`src/rtl/alu_if.sv`:
```
// ALU operand/response bundle: the BIST (or any driver) presents a, b, ops and the
// combinational ALU returns out plus flags in the same cycle.
package alu_pkg;
    typedef logic [31:0] word_t;
    typedef enum logic [3:0] {
        ALU_SLL, ALU_SRL, ALU_ADD, ALU_SUB, ALU_AND,
        ALU_OR, ALU_XOR, ALU_NOR, ALU_SLT, ALU_SLTU
    } aluop_t;
endpackage

interface alu_if;
    import alu_pkg::*;

    word_t  a;
    word_t  b;
    aluop_t ops;
    word_t  out;
    logic   negative;
    logic   overflow;
    logic   zero;

    modport tb     (output a, b, ops, input out, negative, overflow, zero);
    modport alu    (input a, b, ops, output out, negative, overflow, zero);
    modport master (output a, b, ops, input out, negative, overflow, zero);
    modport slave  (input a, b, ops, output out, negative, overflow, zero);
endinterface

```
`src/rtl/alu_bist.sv`:
```
// ALU built-in self-test: issues NVEC LFSR-generated vectors, one per cycle, and
// compresses every response into a 32-bit MISR that is compared against GOLDEN.
module alu_bist
    import alu_pkg::*;
#(
    parameter int unsigned NVEC   = 1024,
    parameter logic [31:0] SEED_A = 32'hACE12468,
    parameter logic [31:0] SEED_B = 32'h1357BDF0,
    parameter logic [31:0] GOLDEN = 32'h00000000
) (
    input  logic        CLK,
    input  logic        nRST,
    input  logic        start,
    alu_if.tb           aluif,
    output logic        busy,
    output logic        done,
    output logic [31:0] signature,
    output logic        pass
);

    localparam int unsigned    CW   = $clog2(NVEC + 1);
    localparam logic [CW-1:0] LAST = CW'(NVEC - 1);

    typedef enum logic [1:0] {IDLE, RUN, DONE} state_t;

    function automatic logic [31:0] lfsr_step(input logic [31:0] s);
        return (s >> 1) ^ (s[0] ? 32'h80200003 : 32'h0);
    endfunction

    function automatic logic [31:0] misr_step(input logic [31:0] s, input logic [31:0] d);
        return {s[30:0], 1'b0} ^ (s[31] ? 32'h04C11DB7 : 32'h0) ^ d;
    endfunction

    state_t        state_q, state_d;
    logic [CW-1:0] cnt_q, cnt_d;
    logic [31:0]   lfsr_a_q, lfsr_a_d;
    logic [31:0]   lfsr_b_q, lfsr_b_d;
    word_t         a_q, a_d;
    word_t         b_q, b_d;
    aluop_t        ops_q, ops_d;
    logic [31:0]   sig_q, sig_d;
    logic [31:0]   resp;

    always_ff @(posedge CLK or negedge nRST) begin
        if (!nRST) begin
            state_q  <= IDLE;
            cnt_q    <= '0;
            lfsr_a_q <= SEED_A;
            lfsr_b_q <= SEED_B;
            a_q      <= '0;
            b_q      <= '0;
            ops_q    <= ALU_SLL;
            sig_q    <= '0;
        end else begin
            state_q  <= state_d;
            cnt_q    <= cnt_d;
            lfsr_a_q <= lfsr_a_d;
            lfsr_b_q <= lfsr_b_d;
            a_q      <= a_d;
            b_q      <= b_d;
            ops_q    <= ops_d;
            sig_q    <= sig_d;
        end
    end

    // The LFSR registers run one step ahead of a/b: they hold the next vector to issue.
    always_comb begin
        state_d  = state_q;
        cnt_d    = cnt_q;
        lfsr_a_d = lfsr_a_q;
        lfsr_b_d = lfsr_b_q;
        a_d      = a_q;
        b_d      = b_q;
        ops_d    = ops_q;
        sig_d    = sig_q;
        resp     = aluif.out ^ {29'b0, aluif.negative, aluif.overflow, aluif.zero};
        case (state_q)
            IDLE, DONE: begin
                if (start) begin
                    state_d  = RUN;
                    cnt_d    = '0;
                    a_d      = SEED_A;
                    b_d      = SEED_B;
                    ops_d    = ALU_SLL;
                    lfsr_a_d = lfsr_step(SEED_A);
                    lfsr_b_d = lfsr_step(SEED_B);
                    sig_d    = '0;
                end
            end
            RUN: begin
                sig_d = misr_step(sig_q, resp);
                cnt_d = cnt_q + CW'(1);
                if (cnt_q == LAST) begin
                    state_d = DONE;
                end else begin
                    a_d      = lfsr_a_q;
                    b_d      = lfsr_b_q;
                    lfsr_a_d = lfsr_step(lfsr_a_q);
                    lfsr_b_d = lfsr_step(lfsr_b_q);
                    ops_d    = (ops_q == ALU_SLTU) ? ALU_SLL : aluop_t'(ops_q + 4'd1);
                end
            end
            default: state_d = IDLE;
        endcase
    end

    always_comb begin
        busy = (state_q == RUN);
        done = (state_q == DONE);
        pass = done && (sig_q == GOLDEN);
    end

    assign aluif.a   = a_q;
    assign aluif.b   = b_q;
    assign aluif.ops = ops_q;
    assign signature = sig_q;

endmodule

```
`src/flat_wrapper.sv`:
```
// flat-port wrapper written by rule: the top's interface ports become plain ports
module alu_bist_flat import alu_pkg::*;
#(
    parameter int unsigned NVEC   = 1024,
    parameter logic [31:0] SEED_A = 32'hACE12468,
    parameter logic [31:0] SEED_B = 32'h1357BDF0,
    parameter logic [31:0] GOLDEN = 32'h00000000
)
  (CLK, nRST, start, busy, done, signature, pass, aluif_a, aluif_b, aluif_ops, aluif_out, aluif_negative, aluif_overflow, aluif_zero);
  alu_if aluif_i ();
  input  logic CLK;
  input  logic nRST;
  input  logic start;
  output logic busy;
  output logic done;
  output logic [31:0] signature;
  output logic pass;
  output wire logic [$bits(aluif_i.a)-1:0] aluif_a;
  output wire logic [$bits(aluif_i.b)-1:0] aluif_b;
  output wire logic [$bits(aluif_i.ops)-1:0] aluif_ops;
  input wire logic [$bits(aluif_i.out)-1:0] aluif_out;
  input wire logic [$bits(aluif_i.negative)-1:0] aluif_negative;
  input wire logic [$bits(aluif_i.overflow)-1:0] aluif_overflow;
  input wire logic [$bits(aluif_i.zero)-1:0] aluif_zero;
  assign aluif_a = aluif_i.a;
  assign aluif_b = aluif_i.b;
  assign aluif_ops = aluif_i.ops;
  assign aluif_i.out = aluif_out;
  assign aluif_i.negative = aluif_negative;
  assign aluif_i.overflow = aluif_overflow;
  assign aluif_i.zero = aluif_zero;
  alu_bist #(.NVEC(NVEC), .SEED_A(SEED_A), .SEED_B(SEED_B), .GOLDEN(GOLDEN)) u_core (.CLK(CLK), .nRST(nRST), .start(start), .aluif(aluif_i), .busy(busy), .done(done), .signature(signature), .pass(pass));
endmodule
```
`config.mk`:
```
export PLATFORM = ihp-sg13g2
export DESIGN_NAME = alu_bist_flat
export DESIGN_NICKNAME = d
export VERILOG_FILES = /design/src/rtl/alu_if.sv /design/src/rtl/alu_bist.sv /design/src/flat_wrapper.sv
export SDC_FILE = /design/constraint.sdc
export NUM_CORES = 1
export LEC_CHECK = 0
export BUFFER_PORTS_ARGS = -buffer_cell sg13g2_buf_1
export CORE_MARGIN = 25
export CORE_UTILIZATION = 40
export CTS_CLUSTER_SIZE = 5
export DETAILED_ROUTE_END_ITERATION = 10
export GPL_TIMING_DRIVEN = 1
export SETUP_SLACK_MARGIN = 0.02
export SYNTH_ARGS = -nofsm -noshare
export SYNTH_HDL_FRONTEND = slang
export SYNTH_SLANG_ARGS = --single-unit
```
`constraint.sdc`:
```
create_clock -name CLK -period 1.1 [get_ports CLK]
set_input_delay 0.165 -clock CLK [delete_from_list [all_inputs] [get_ports CLK]]
set_output_delay 0.165 -clock CLK [all_outputs]
set_load 0.03 [all_outputs]
```
==> metrics.txt <==
status finished with violations; failing checks max-fanout violations, negative setup slack; r2r worst-path depth 7; Synth cell types 28; setup ws final -275 ps; Clock Pin Slew Worst Setup and Hold Paths ~20 ps; HP Class in2reg; reg2reg end u_core.lfsr_b_q[2]; Fin. Hold Viols 0; DR vias approximately 6000; vias in the first global route 6144; sequential area share after synthesis 0.582; routed length per placed instance 27.8 um; clk buf depth 3; Synth Flop Type dfrbpq_1; setup TNS -4490 ps; fill count 1553; setup slack, reg-to-reg -70 ps; startpoint types flop; post-route ant nets 0; mapped cell area 12500 um2; MaxCap Viol Count 0; hold-critical path depth 4; IO buf count 140; synth warn 1; fmax 727 MHz; #FFs+latches synth 149; CP endpoint kind primary output; Post-synth top cells dfrbpq_1, inv_1, o21ai_1; CP Class reg2out; Starting Density 0.409; Post-CTS Hold Buffers 0; # setup viols final 104; RSZ-0062 raised after global routing true; Worst Hold Launch aluif_out[17]; area grow syn2layout 40.2%; DPL Wire Length 20400 um; drt pass-1 iters 4; CTS Buf Count slightly below 50; top-count cell post-synth dfrbpq_1; Via density ~6; ant diodes 0; die height 227 um; crit path DAT 1210 ps; overall global routing resource usage 0.0719; share of the synthesized area in the top cell type 0.582; Pwr Density 1470 nW/um2; Die W approximately 230 um; io pins about 140; clk sink count 149; max-fanout violation count 1; synthesized area per cell 17.5 um2; fin area 17600 um2; initial antenna violation count 0; share of post-route cells with drive strength above 1 0.180; reg-to-reg critical path startpoint u_core.cnt_q[7]; Root Buffer buf_8; # rows 46; final slew viol count 0; DRT Wirelength 28300 um; routability cong. 0.553; total chip power 25.9 mW; slew margin rel. 0.871; Worst Max-Slew Pin Slew approximately 320 ps; CP max FO 2; Synth area leaders dfrbpq_1, o21ai_1, a22oi_1, nand3_1, inv_1; Fin Hold WS 35.8 ps; die area 51600 um2; worst clock skew 6.02 ps; min Tclk post-route 1370 ps; DRC viols 0; cell type with the largest total area after synthesis dfrbpq_1; Syn Inst Count 717; final core occ 0.573; GRT Residual Overflow 0; CTS H-tree depth 5; first-pass GRT wire length 42700 um; Core ar. 30700 um2; Well Taps 0; CP Data Required Time 940 ps; P_leak 987 nW; cell area after placement between 10000 and 15000 um2; Syn Nets 755; pin count of the biggest net entering global routing 17; Peak supply drop between 10000 and 15000 uV; clock latency on the worst-skew pair 370 ps; Layout Nets approximately 1000; Final period util 1.25; CTS tree built; Initial DRC Count between 300 and 400; Hold Path Sink u_core.signature[17]
## worst max-delay path by stage
stage / startpoint / endpoint / slack, ps / cells past startpoint
2_1_floorplan: u_core.cnt_q[1] / u_core.aluif.b[5] / -90 / 9
3_3_place_gp: u_core.cnt_q[7] / u_core.lfsr_b_q[15] / -30 / 6
3_5_place_dp: u_core.cnt_q[7] / u_core.lfsr_b_q[15] / -20 / 6
4_1_cts: u_core.signature[21] / pass / -300 / 5
5_1_grt: u_core.signature[28] / pass / -390 / 4
6_report: u_core.signature[27] / pass / -270 / 4
## final cells by class
cell class	instances	area [um2]	area share
clock buffers	49	1500	0.0855
clock inverters	11	59.9	0.00340
inverters	104	586	0.0333
multi-input cells	379	4000	0.228
flip-flops and latches	149	7310	0.416
repair buffers	326	4120	0.234
## worst max-delay path, cell delays in order (launching register included)
cell and delay, ps:
dfrbpq_1 190, nor4_2 190, nand4_1 180, nor4_2 120, buf_4 150
## cell families after synthesis
family / Yosys count / synth area share
simple gates: 163 / 0.116
buf+inv: 189 / 0.109
mux: 3 / 0.00434
flops: 149 / 0.582
compound gates: 160 / 0.128
xor+xnor: 53 / 0.0613
## placed cells by master (no fill, tap or decap), types with 3 or more instances in the layout
cell type | Yosys | final
nor4_2 | 0 | 8
xor2_1 | 23 | 23
or4_1 | 3 | 3
a21o_1 | 7 | 7
a21oi_1 | 6 | 4
buf_1 | 62 | 219
buf_8 | 5 | 66
xnor2_1 | 30 | 30
a22oi_1 | 66 | 66
buf_2 | 6 | 39
nor2_1 | 21 | 19
inv_1 | 103 | 112
o21ai_1 | 80 | 80
buf_4 | 12 | 6
nand2_1 | 30 | 28
nor3_1 | 3 | 3
nand3_1 | 76 | 76
dfrbpq_2 | 0 | 7
buf_16 | 0 | 45
nand2b_1 | 5 | 4
nand4_1 | 7 | 7
dfrbpq_1 | 149 | 142
mux2_1 | 3 | 3
## metrics by stage
step	setup WS, ps	instances
2_1_floorplan	-87.9	717
3_3_place_gp	-28.5	934
3_5_place_dp	-23.1	934
4_1_cts	-303	1006
5_1_grt	-391	1018
6_report	-275	1018
## report_power, final
group / internal, mW / switching [mW]
Combinational: 3.04 / 4.65
Clock: 4.34 / 1.89
Sequential: 10.9 / 1.15
Total: 18.3 / 7.68
## per-layer routing
| metal | share of wire | GRT usage | wire [um] |
|---|---|---|---|
| Metal2 | 0.54 | 0.185 | 15400 |
| Metal3 | 0.43 | 0.111 | 12200 |
| Metal4 | 0.027 | 0 | 754 |
| Metal5 | 0 | 0 | 0 |
## sequential cells by signal, summed over array words and instances, names as in the netlist
signal and count:
u_core.signature 32, u_core.aluif.a 31, u_core.lfsr_b_q 31, u_core.aluif.b 22, u_core.lfsr_a_q 16, u_core.cnt_q 11, u_core.aluif.ops 4, u_core.state_q 2
## timing repair
item,in CTS,in global routing
pin swaps,54,22
setup endpoints to repair,100,155
setup buffers,12,13
resized for setup,75,79
Note: power is estimated with default switching activity, not from simulation.
